### src/rtl/uart_pkg.sv
`default_nettype none
// +--------------------------------------------------------------------+
// | uart_pkg : shared constants and state encoding for the UART blocks |
// | Rev 1.0                                                            |
// +--------------------------------------------------------------------+
package uart_pkg;

    localparam int unsigned CLKS_PER_BIT_DEFAULT = 217;
    localparam int unsigned DATA_BITS            = 8;

    typedef enum logic [2:0] {
        IDLE    = 3'd0,
        START   = 3'd1,
        DATA    = 3'd2,
        STOP    = 3'd3,
        CLEANUP = 3'd4
    } rx_state_e;

endpackage
`default_nettype wire

### src/rtl/uart_sync.sv
`default_nettype none
// +--------------------------------------------------------------------+
// | uart_sync : two-flop synchronizer with parameterized reset value   |
// | Rev 1.0                                                            |
// +--------------------------------------------------------------------+
module uart_sync #(
    parameter logic RESET_VAL = 1'b1
) (
    input  logic i_Clock,
    input  logic i_Rst_n,
    input  logic i_Async,
    output logic o_Sync
);

    logic [1:0] sync_q;

    always_ff @(posedge i_Clock or negedge i_Rst_n) begin
        if (!i_Rst_n) begin
            sync_q <= {2{RESET_VAL}};
        end else begin
            sync_q <= {sync_q[0], i_Async};
        end
    end

    assign o_Sync = sync_q[1];

endmodule
`default_nettype wire

### src/rtl/uart_rx_ctrl.sv
`default_nettype none
// +--------------------------------------------------------------------+
// | uart_rx_ctrl : 8N1 UART receiver with mid-bit sampling and framing |
// | error detection. Rev 1.0                                           |
// +--------------------------------------------------------------------+
module uart_rx_ctrl
    import uart_pkg::*;
#(
    parameter int unsigned CLKS_PER_BIT = CLKS_PER_BIT_DEFAULT
) (
    input  logic                 i_Clock,
    input  logic                 i_Rst_n,
    input  logic                 i_RX_Serial,
    output logic                 o_RX_DV,
    output logic [DATA_BITS-1:0] o_RX_Byte,
    output logic                 o_RX_Active,
    output logic                 o_RX_Frame_Err
);

    localparam int unsigned CNT_W = $clog2(CLKS_PER_BIT);
    localparam logic [CNT_W-1:0] BIT_LAST = CNT_W'(CLKS_PER_BIT - 1);
    localparam logic [CNT_W-1:0] HALF_BIT = CNT_W'((CLKS_PER_BIT - 1) / 2);
    localparam logic [2:0]       IDX_LAST = 3'(DATA_BITS - 1);

    logic                 rx_s;
    logic                 rx_prev_q;
    rx_state_e            state_q;
    logic [CNT_W-1:0]     cnt_q;
    logic [2:0]           bit_idx_q;
    logic [DATA_BITS-1:0] shift_q;
    logic                 dv_q;
    logic [DATA_BITS-1:0] byte_q;
    logic                 active_q;
    logic                 err_q;

    uart_sync #(
        .RESET_VAL (1'b1)
    ) u_sync (
        .i_Clock (i_Clock),
        .i_Rst_n (i_Rst_n),
        .i_Async (i_RX_Serial),
        .o_Sync  (rx_s)
    );

    always_ff @(posedge i_Clock or negedge i_Rst_n) begin
        if (!i_Rst_n) begin
            rx_prev_q <= 1'b1;
            state_q   <= IDLE;
            cnt_q     <= '0;
            bit_idx_q <= '0;
            shift_q   <= '0;
            dv_q      <= 1'b0;
            byte_q    <= '0;
            active_q  <= 1'b0;
            err_q     <= 1'b0;
        end else begin
            rx_prev_q <= rx_s;
            dv_q      <= 1'b0;
            err_q     <= 1'b0;
            unique case (state_q)
                IDLE: begin
                    cnt_q     <= '0;
                    bit_idx_q <= '0;
                    // Edge, not level: a line stuck low must not retrigger.
                    if (rx_prev_q && !rx_s) begin
                        state_q  <= START;
                        active_q <= 1'b1;
                    end
                end
                START: begin
                    if (cnt_q == HALF_BIT) begin
                        cnt_q <= '0;
                        if (!rx_s) begin
                            state_q <= DATA;
                        end else begin
                            state_q  <= IDLE;
                            active_q <= 1'b0;
                        end
                    end else begin
                        cnt_q <= cnt_q + 1'b1;
                    end
                end
                DATA: begin
                    if (cnt_q == BIT_LAST) begin
                        cnt_q              <= '0;
                        shift_q[bit_idx_q] <= rx_s;
                        bit_idx_q          <= bit_idx_q + 3'd1;
                        if (bit_idx_q == IDX_LAST) begin
                            state_q <= STOP;
                        end
                    end else begin
                        cnt_q <= cnt_q + 1'b1;
                    end
                end
                STOP: begin
                    if (cnt_q == BIT_LAST) begin
                        cnt_q    <= '0;
                        state_q  <= CLEANUP;
                        active_q <= 1'b0;
                        if (rx_s) begin
                            byte_q <= shift_q;
                            dv_q   <= 1'b1;
                        end else begin
                            err_q  <= 1'b1;
                        end
                    end else begin
                        cnt_q <= cnt_q + 1'b1;
                    end
                end
                CLEANUP: begin
                    state_q <= IDLE;
                end
                default: begin
                    state_q  <= IDLE;
                    active_q <= 1'b0;
                end
            endcase
        end
    end

    assign o_RX_DV        = dv_q;
    assign o_RX_Byte      = byte_q;
    assign o_RX_Active    = active_q;
    assign o_RX_Frame_Err = err_q;

endmodule
`default_nettype wire

### config.mk
export PLATFORM = ihp-sg13g2
export DESIGN_NAME = uart_rx_ctrl
export DESIGN_NICKNAME = d
export VERILOG_FILES = /design/src/rtl/uart_pkg.sv /design/src/rtl/uart_sync.sv /design/src/rtl/uart_rx_ctrl.sv
export SDC_FILE = /design/constraint.sdc
export NUM_CORES = 1
export LEC_CHECK = 0
export BUFFER_PORTS_ARGS = -buffer_cell sg13g2_buf_2
export CAP_MARGIN = 10
export CORE_AREA = 25 25 109 112
export DETAILED_ROUTE_END_ITERATION = 10
export DIE_AREA = 0 0 134 137
export HOLD_SLACK_MARGIN = 0.06
export PLACE_DENSITY = 0.6
export SLEW_MARGIN = 20
export SYNTH_ARGS = -nofsm -noshare
export SYNTH_HDL_FRONTEND = slang
export SYNTH_SLANG_ARGS = --single-unit
### constraint.sdc
create_clock -name i_Clock -period 1.7 [get_ports i_Clock]
set_clock_uncertainty 0.05 [all_clocks]
set_input_delay 0.255 -clock i_Clock [delete_from_list [all_inputs] [get_ports i_Clock]]
set_output_delay 0.255 -clock i_Clock [all_outputs]
set_load 0.1 [all_outputs]
==> results.cfg, run 1 <==
[synthesis]
synth_sequential_area_ratio = 0.582
synth.area.top_cells = dfrbpq_1, mux2_1, nor2_1, nor3_1, nand2_1
synth_top_area_cell = dfrbpq_1
syn_area_per_cell_um2 = 19.3
synthTopCellsByCount = dfrbpq_1, mux2_1, nor2_1
synth_comb_area_leader = simple AND/OR/NAND/NOR gates
yosys.area_share.simple = 0.186
netlist_instances = 157
synth.mux.area_fraction = 0.108
synth.most_common_cell = dfrbpq_1
synth_warnings = 1
syn-num-nets = 160
syn-cell-area_um2 = 3030
synth-seq-cells = 36
synth_xor_area_frac = 0.0240
synth_top_area_share = 0.582
synth_flop_cell = dfrbpq_1
synth_compound_area_frac = 0.0701
synth.distinct_cells = 26

[floorplanning]
rows = 22
dieArea_um2 = 18400
taps = 0
coreArea_um2 = 6950
start_util = 0.436
die_w_um = 134
die_h_um = 137
io_pins = 14

[final_layout]
nFillCells = 395
layout-drive-gt1-share = 0.126
syn_to_final_growth_pct = 10.8
final_net_count = 192
antenna_cells = 0
finish.instance_area_um2 = 3360

[placement]
portBuffers = 13
dp_hpwl_um = 3450
post-place-ws_ns = 0.278
routabilityCongestion = 0.477
post_dp_cell_area_um2 = 3200

[sta]
period_share = 0.837
tns_ns = 0
maxSlewViolCount = 0
finalHoldViolCount = 0
drv_fanout = 0
setup_ws_ns = 0.278
worst_pin_slew_ns = 0.321
rsz0062_at_grt = false
fmax_mhz = 703
min_period_ns = 1.42
slew_headroom = 0.872
setup_viol = 0

[clock_tree]
clkTransAtPathRegs_ns = 0.04
cts_hold_buf = 0
root_buffer = buf_4
clock_latency_ns = 0.22
clk_path_buf_depth = 2
cts_resized = 0
cts_setup_buffers = 0
cts.sinks = 36
tritoncts = done
tritoncts.num_buffers = 9
htree_levels = 3

[routing]
drt_iter0_markers = 108
wl_metal3_um = 2000
wl_per_cell_um = 23.7
drt_pass1_iterations = 4
drc = 0
vias = 1147
finalWirelength_um = 4530
drt-metal2-wl_um = 2400
wl_metal4_um = 107
ant_nets = 0
viasPerCell = 6.01

[worst_setup_path]
path_delay_family = simple AND/OR/NAND/NOR gates
critPathMaxStageDelay_ns = 0.29
crit_chain = or2_1 > nor4_2 > nand4_1 > buf_1 > mux2_1
cp_max_fo = 7
worstPathArrival_ns = 1.47
critPathCaptureType = flip-flop
path_class = flip-flop to flip-flop
critical_path.slowest_cell = nand4_1
critPathBufInv = 1
required_ns = 1.75
cp-start-kind = flip-flop

[global_routing]
grt_pass1_vias = 1247
overflow = 0
antenna_found_initial = 0
track_usage = 0.0372
grt_max_degree = 9
grt_pass1_wl_um = 7720

[power_and_ir_drop]
seq_power_share = 0.707
internal_power_w = 0.00145
switchingPower_w = 0.000300
leakagePower_nw = 239
powerDensity_nw_per_um2 = 522
sw_frac_of_total = 0.171
power_frac_comb = 0.072
ir_worst_vdd_uv = 3160
clockPowerShare = 0.222

[outcome]
status = finished, final reports clean

[job]
drv_cap = 0

[worst_hold_path]
holdCritPathClass = input pin to flip-flop
## path summary, 6_finish.rpt
| check | from | to | slack (ns) | cells past startpoint |
|---|---|---|---|---|
| setup / recovery | cnt_q[0]$_DFFE_PN0P_ | o_RX_Byte[7]$_DFFE_PN0P_ | 0.28 | 5 |
| hold / removal | i_RX_Serial | u_sync.sync_q[0]$_DFF_PN1_ | 0.09 | 2 |
| setup reg to reg | cnt_q[0]$_DFFE_PN0P_ | o_RX_Byte[7]$_DFFE_PN0P_ | 0.28 | 5 |
| hold reg to reg | u_sync.sync_q[0]$_DFF_PN1_ | u_sync.sync_q[1]$_DFF_PN1_ | 0.14 | 0 |
| max in group asynchronous | i_Rst_n | o_RX_Byte[1]$_DFFE_PN0P_ | 1.11 | 2 |
| min in group asynchronous | i_Rst_n | state_q[2]$_DFFE_PN0P_ | 0.19 | 1 |
## placed cells by master (no fill, tap or decap), types with 4 or more instances in the layout
cell type,n
buf_4,9
and2_1,4
inv_1,14
buf_1,13
nand2_1,10
mux2_1,18
or2_1,4
o21ai_1,7
nor2_1,16
buf_2,13
a21oi_1,7
dfrbpq_1,36
nor3_1,9
## kinds of logic (layout without fill, tap and decap cells)
kind of cell | count (synthesis) | count (layout)
multiplexers | 18 | 18
XOR/XNOR | 5 | 5
buffers and inverters | 15 | 49
flip-flops | 36 | 36
AO/OA/AOI/OAI | 21 | 21
AND/OR/NAND/NOR | 62 | 62
## registers in the layout (all words and copies together), names as in the netlist, 2 cells and up
name / cells
cnt_q: 8
o_RX_Byte: 8
shift_q: 8
bit_idx_q: 3
state_q: 3
u_sync.sync_q: 2
## through the flow
step,instances,hold WS [ns],util,total power (W)
floorplan,157,0.134,-,0.00134
global placement,178,0.139,0.461,0.00137
detailed placement,178,0.134,0.461,0.00138
CTS,191,0.0819,0.483,0.00177
global route,191,0.0818,0.483,0.00183
finish,191,0.0914,0.483,0.00175
## final cells by class
type | instances | area (um2) | area share
sequential | 36 | 1760 | 0.525
inverter | 10 | 54.4 | 0.0162
timing repair buffer | 26 | 212 | 0.0632
clock buffer | 9 | 131 | 0.0389
multi-input combinational | 106 | 1170 | 0.350
clock inverter | 4 | 21.8 | 0.00649
## worst reg2reg max path, delay by kind of cell (launching register included)
| kind | cells | stage delay [ns] |
|---|---|---|
| multiplexers | 1 | 0.17 |
| buffers and inverters | 1 | 0.22 |
| AND/OR/NAND/NOR | 3 | 0.65 |
| flip-flops | 1 | 0.21 |
## layer usage
metal   vias up  GRT usage  part of all wire
Metal1      641          -                 -
Metal2      485     0.0925              0.53
Metal3       18     0.0596              0.44
Metal4        3          0             0.024
Metal5        -          0            0.0066
## power by group through the flow
stage	logic, W	clock network, W	registers (W)
after CTS	0.000128	0.000404	0.00124
final	0.000126	0.000388	0.00124
after floorplan	0.0000823	0	0.00125
after global placement	0.000123	0	0.00125
after detailed placement	0.000126	0	0.00125
after global routing	0.000145	0.000441	0.00124
No activity file was read; power rests on OpenSTA's default activity.
==> inputs of run 2 (changes only) <==
- ABC_AREA: default -> 1
- CORE_AREA: 25 25 109 112 -> 25 25 111 114
- DIE_AREA: 0 0 134 137 -> 0 0 136 139
- PLACE_DENSITY: 0.6 -> 0.62
- clock period: 1.7 -> 1.27 ns (I/O delays scaled with it)
==> results.cfg, run 2 <==
[worst_setup_path]
critPathMaxStageDelay_ns = 0.24
cp_max_fo = 8
rr_worst_depth = 7
required_ns = 1.33
startpoint = cnt_q[6]$_DFFE_PN0P_
worstPathArrival_ns = 1.22
reg2reg_slack_ns = 0.12
crit_end = o_RX_Byte[2]$_DFFE_PN0P_
r2r_end = o_RX_Byte[2]$_DFFE_PN0P_
reg2reg_from = cnt_q[6]$_DFFE_PN0P_
critPathBufInv = 2
path_delay_family = simple AND/OR/NAND/NOR gates
critPathCaptureType = flip-flop
cp.depth = 7
critical_path.slowest_cell = dfrbpq_1
cp-start-kind = flip-flop
path_class = flip-flop to flip-flop
crit_chain = nand2_2 > inv_1 > nand2_1 > nor2_2 > nand3_1 > buf_1 > mux2_1

[floorplanning]
io_pins = 14
start_util = 0.429
taps = 0
die_w_um = 136
coreArea_um2 = 7430
die_h_um = 139
dieArea_um2 = 18900
rows = 23

[synthesis]
synth_compound_area_frac = 0.0484
synth.mux.area_fraction = 0.0455
synth.distinct_cells = 19
synth.most_common_cell = dfrbpq_1
synth.area.top_cells = dfrbpq_1, nand2_1, nor2_1, mux2_1, inv_1
synth_comb_area_leader = simple AND/OR/NAND/NOR gates
synth_top_area_share = 0.553
synth-seq-cells = 36
synthTopCellsByCount = dfrbpq_1, nand2_1, nor2_1
synth_top_area_cell = dfrbpq_1
synth_warnings = 1
netlist_instances = 198
syn-cell-area_um2 = 3190
synth_xor_area_frac = 0.00455
synth_sequential_area_ratio = 0.553
yosys.area_share.simple = 0.286
synth_flop_cell = dfrbpq_1
syn-num-nets = 201
syn_area_per_cell_um2 = 16.1

[worst_hold_path]
holdCritPathClass = flip-flop to flip-flop

[final_layout]
layout-drive-gt1-share = 0.203
fin_util = 0.472
nFillCells = 449
final_common_cell = dfrbpq_1
syn_to_final_growth_pct = 9.90
antenna_cells = 0
finish.instance_area_um2 = 3500
final_net_count = 232
final_cell_mix = dfrbpq_1, nand2_1, nor2_1

[placement]
portBuffers = 13
post_dp_cell_area_um2 = 3330
dp_hpwl_um = 3670
routabilityCongestion = 0.442

[sta]
slew_headroom = 0.905
setup_viol = 0
period_share = 0.908
fmax_mhz = 867
drv_fanout = 0
rsz0062_at_grt = false
tns_ns = 0
maxSlewViolCount = 0
finalHoldViolCount = 0
min_period_ns = 1.15
worst_pin_slew_ns = 0.239

[power_and_ir_drop]
leakagePower_nw = 257
power_w = 0.00299
ir_worst_vdd_uv = 8780
powerDensity_nw_per_um2 = 854

[clock_tree]
tritoncts = done
clkTransAtPathRegs_ns = 0.04
tritoncts.num_buffers = 9
cts_resized = 0
cts_setup_buffers = 0
clk_path_buf_depth = 2
root_buffer = buf_4
cts.sinks = 36
clock_latency_ns = 0.23
htree_levels = 3

[global_routing]
overflow = 0
grt_pass1_wl_um = 7820
antenna_found_initial = 0
track_usage = 0.0378
grt_max_degree = 9
grt_pass1_vias = 1368

[routing]
drt_iter0_markers = 83
finalWirelength_um = 4820
vias = 1305
ant_nets = 0
wl_per_cell_um = 20.9
drt_pass1_iterations = 4
viasPerCell = 5.65
drc = 0

[job]
drv_cap = 0

[outcome]
status = finished, final reports clean
[run 2: worst min-delay path by stage]
stage                          startpoint                          to  slack (ns)  cells after the start
3_5_place_dp   u_sync.sync_q[0]$_DFF_PN1_  u_sync.sync_q[1]$_DFF_PN1_        0.14                      0
4_1_cts        u_sync.sync_q[0]$_DFF_PN1_  u_sync.sync_q[1]$_DFF_PN1_        0.15                      0
6_report       u_sync.sync_q[0]$_DFF_PN1_  u_sync.sync_q[1]$_DFF_PN1_        0.15                      0
5_1_grt        u_sync.sync_q[0]$_DFF_PN1_  u_sync.sync_q[1]$_DFF_PN1_        0.15                      0
2_1_floorplan  u_sync.sync_q[0]$_DFF_PN1_  u_sync.sync_q[1]$_DFF_PN1_        0.13                      0
3_3_place_gp   u_sync.sync_q[0]$_DFF_PN1_  u_sync.sync_q[1]$_DFF_PN1_        0.14                      0
[run 2: cells by family (layout without fill, tap and decap cells)]
kind of cell / Yosys count / count (layout)
AND/OR/NAND/NOR: 107 / 107
buffers and inverters: 29 / 62
flip-flops: 36 / 36
multiplexers: 8 / 8
XOR/XNOR: 1 / 1
AO/OA/AOI/OAI: 17 / 17
[run 2: per-layer routing]
metal   vias to the layer above  global-route usage  wire [um]
Metal3                       14              0.0587       2070
Metal2                      567              0.0962       2710
Metal4                        0                   0         37
Metal1                      724                   -          -
Metal5                        -                   0          0
[run 2: cell type report]
class | count | area (um2) | share of cell area
Clock buffer | 9 | 131 | 0.0373
Inverter | 27 | 171 | 0.0487
Sequential cell | 36 | 1760 | 0.503
Clock inverter | 4 | 21.8 | 0.00621
Timing Repair Buffer | 22 | 192 | 0.0549
Multi-Input combinational cell | 133 | 1220 | 0.350
[run 2: timing repair]
item	CTS	global route
endpoints found under the hold margin	1	0
hold buffers	1	0
endpoints found under the setup margin	0	0
[run 2: power breakdown]
| group | total, W | internal, W | switching (W) |
|---|---|---|---|
| Clock | 0.000529 | 0.000268 | 0.000260 |
| Combinational | 0.000653 | 0.000215 | 0.000438 |
| Sequential | 0.00181 | 0.00171 | 0.0000958 |
[run 2: per-stage QoR]
| stage | cells | hold slack [ns] | worst slack, ns |
|---|---|---|---|
| final | 231 | 0.149 | 0.117 |
| after CTS | 231 | 0.152 | 0.117 |
| after global routing | 231 | 0.154 | 0.00890 |
| after detailed placement | 217 | 0.138 | 0.137 |
| after floorplan | 198 | 0.134 | 0.321 |
| after global placement | 217 | 0.144 | 0.142 |
==> inputs of run 3 (changes only) <==
- MAX_ROUTING_LAYER: default -> Metal4
- PLACE_DENSITY: 0.62 -> 0.6
- clock period: 1.27 -> 1.5 ns (I/O delays scaled with it)
==> results.cfg, run 3 (same netlist as run 2, synthesis figures left out) <==
[placement]
portBuffers = 13
routabilityCongestion = 0.559
dp_hpwl_um = 3640

[sta]
tns_ns = 0
worst_pin_slew_ns = 0.235
fmax_mhz = 878
setup_viol = 0
rsz0062_at_grt = false
finalHoldViolCount = 0
drv_fanout = 0
period_share = 0.759
min_period_ns = 1.14
maxSlewViolCount = 0
slew_headroom = 0.906

[final_layout]
antenna_cells = 0
layout-drive-gt1-share = 0.208
syn_to_final_growth_pct = 9.96
final_common_cell = dfrbpq_1
final_net_count = 232
final_cell_mix = dfrbpq_1, nand2_1, nor2_1

[routing]
drc = 0
vias = 1291
drt_iter0_markers = 109
wl_per_cell_um = 20.3
ant_nets = 0
drt_pass1_iterations = 4
viasPerCell = 5.59
finalWirelength_um = 4690

[worst_setup_path]
required_ns = 1.55
critPathCaptureType = flip-flop
cp_max_fo = 8
crit_end = o_RX_Byte[5]$_DFFE_PN0P_
rr_worst_depth = 6
path_class = flip-flop to flip-flop
r2r_end = o_RX_Byte[5]$_DFFE_PN0P_
startpoint = state_q[2]$_DFFE_PN0P_
cp-start-kind = flip-flop
worstPathArrival_ns = 1.19
reg2reg_from = state_q[2]$_DFFE_PN0P_
reg2reg_slack_ns = 0.36

[floorplanning]
die_w_um = 136
taps = 0
io_pins = 14
dieArea_um2 = 18900
rows = 23
die_h_um = 139
coreArea_um2 = 7430
start_util = 0.429

[global_routing]
track_usage = 0.0520
grt_max_degree = 9
grt_util_metal4 = 0
grt_use_metal3 = 0.0610
antenna_found_initial = 0
grt_use_metal2 = 0.0926
grt_pass1_wl_um = 7750
grt_pass1_vias = 1380
top_usage_layer = Metal2
overflow = 0

[clock_tree]
root_buffer = buf_4
clock_latency_ns = 0.22
cts.sinks = 36
tritoncts = done
htree_levels = 3
cts_setup_buffers = 0
clkTransAtPathRegs_ns = 0.04
clk_path_buf_depth = 2
tritoncts.num_buffers = 9

[power_and_ir_drop]
switchingPower_w = 0.000668
leakagePower_nw = 257
power_w = 0.00253
internal_power_w = 0.00186
ir_worst_vdd_uv = 6160
clockPowerShare = 0.175
sw_frac_of_total = 0.264
powerDensity_nw_per_um2 = 720
seq_power_share = 0.605
power_frac_comb = 0.220

[job]
drv_cap = 0

[outcome]
status = finished, final reports clean

[worst_hold_path]
holdCritPathClass = flip-flop to flip-flop
run 3: cell type report:
cell class                      instances  area (um2)
Clock buffer                            9         131
Clock inverter                          4        21.8
Fill cell                             450        3920
Inverter                               27         171
Multi-Input combinational cell        133        1220
Sequential cell                        36        1760
Timing Repair Buffer                   22         194
run 3: timing repair:
action,in CTS,in global routing
setup endpoints to repair,0,0
hold buffers,1,0
gates resized for setup,0,0
endpoints found under the hold margin,1,0
run 3: worst max-delay path, cell delays in order, from the launching register on:
cell and delay (ns):
dfrbpq_1 0.26, inv_8 0.05, nand2_1 0.05, nor2_1 0.14
nand3_1 0.11, buf_1 0.19, mux2_1 0.18
run 3: through the flow:
stage / instances / area, um2 / hold WS [ns] / util / setup WS [ns]
final: 231 / 3510 / 0.145 / 0.472 / 0.362
after global routing: 231 / 3510 / 0.150 / 0.472 / 0.264
after CTS: 231 / 3510 / 0.148 / 0.472 / 0.336
after detailed placement: 217 / 3340 / 0.136 / 0.449 / 0.357
after global placement: 217 / 3340 / 0.136 / 0.449 / 0.395
after floorplan: 198 / 3190 / 0.134 / - / 0.551
run 3: how the worst min path moves through the flow:
stage                                  to  depth (start not counted)  slack (ns)                        from
6_report       u_sync.sync_q[1]$_DFF_PN1_                          0        0.15  u_sync.sync_q[0]$_DFF_PN1_
5_1_grt        u_sync.sync_q[1]$_DFF_PN1_                          0        0.15  u_sync.sync_q[0]$_DFF_PN1_
4_1_cts        u_sync.sync_q[1]$_DFF_PN1_                          0        0.15  u_sync.sync_q[0]$_DFF_PN1_
3_5_place_dp   u_sync.sync_q[1]$_DFF_PN1_                          0        0.14  u_sync.sync_q[0]$_DFF_PN1_
3_3_place_gp   u_sync.sync_q[1]$_DFF_PN1_                          0        0.14  u_sync.sync_q[0]$_DFF_PN1_
2_1_floorplan  u_sync.sync_q[1]$_DFF_PN1_                          0        0.13  u_sync.sync_q[0]$_DFF_PN1_
run 3: routing by layer:
layer | wire, um | vias up
Metal5 | 0 | -
Metal1 | - | 718
Metal3 | 2110 | 8
Metal2 | 2500 | 565
Metal4 | 75 | 0
run 3: power groups by stage:
stage          clock network (W)  registers (W)  logic (W)
2_1_floorplan                  0        0.00156   0.000398
3_3_place_gp                   0        0.00154   0.000555
3_5_place_dp                   0        0.00154   0.000546
4_1_cts                 0.000463        0.00153   0.000558
5_1_grt                 0.000501        0.00154   0.000633
6_report                0.000442        0.00153   0.000556
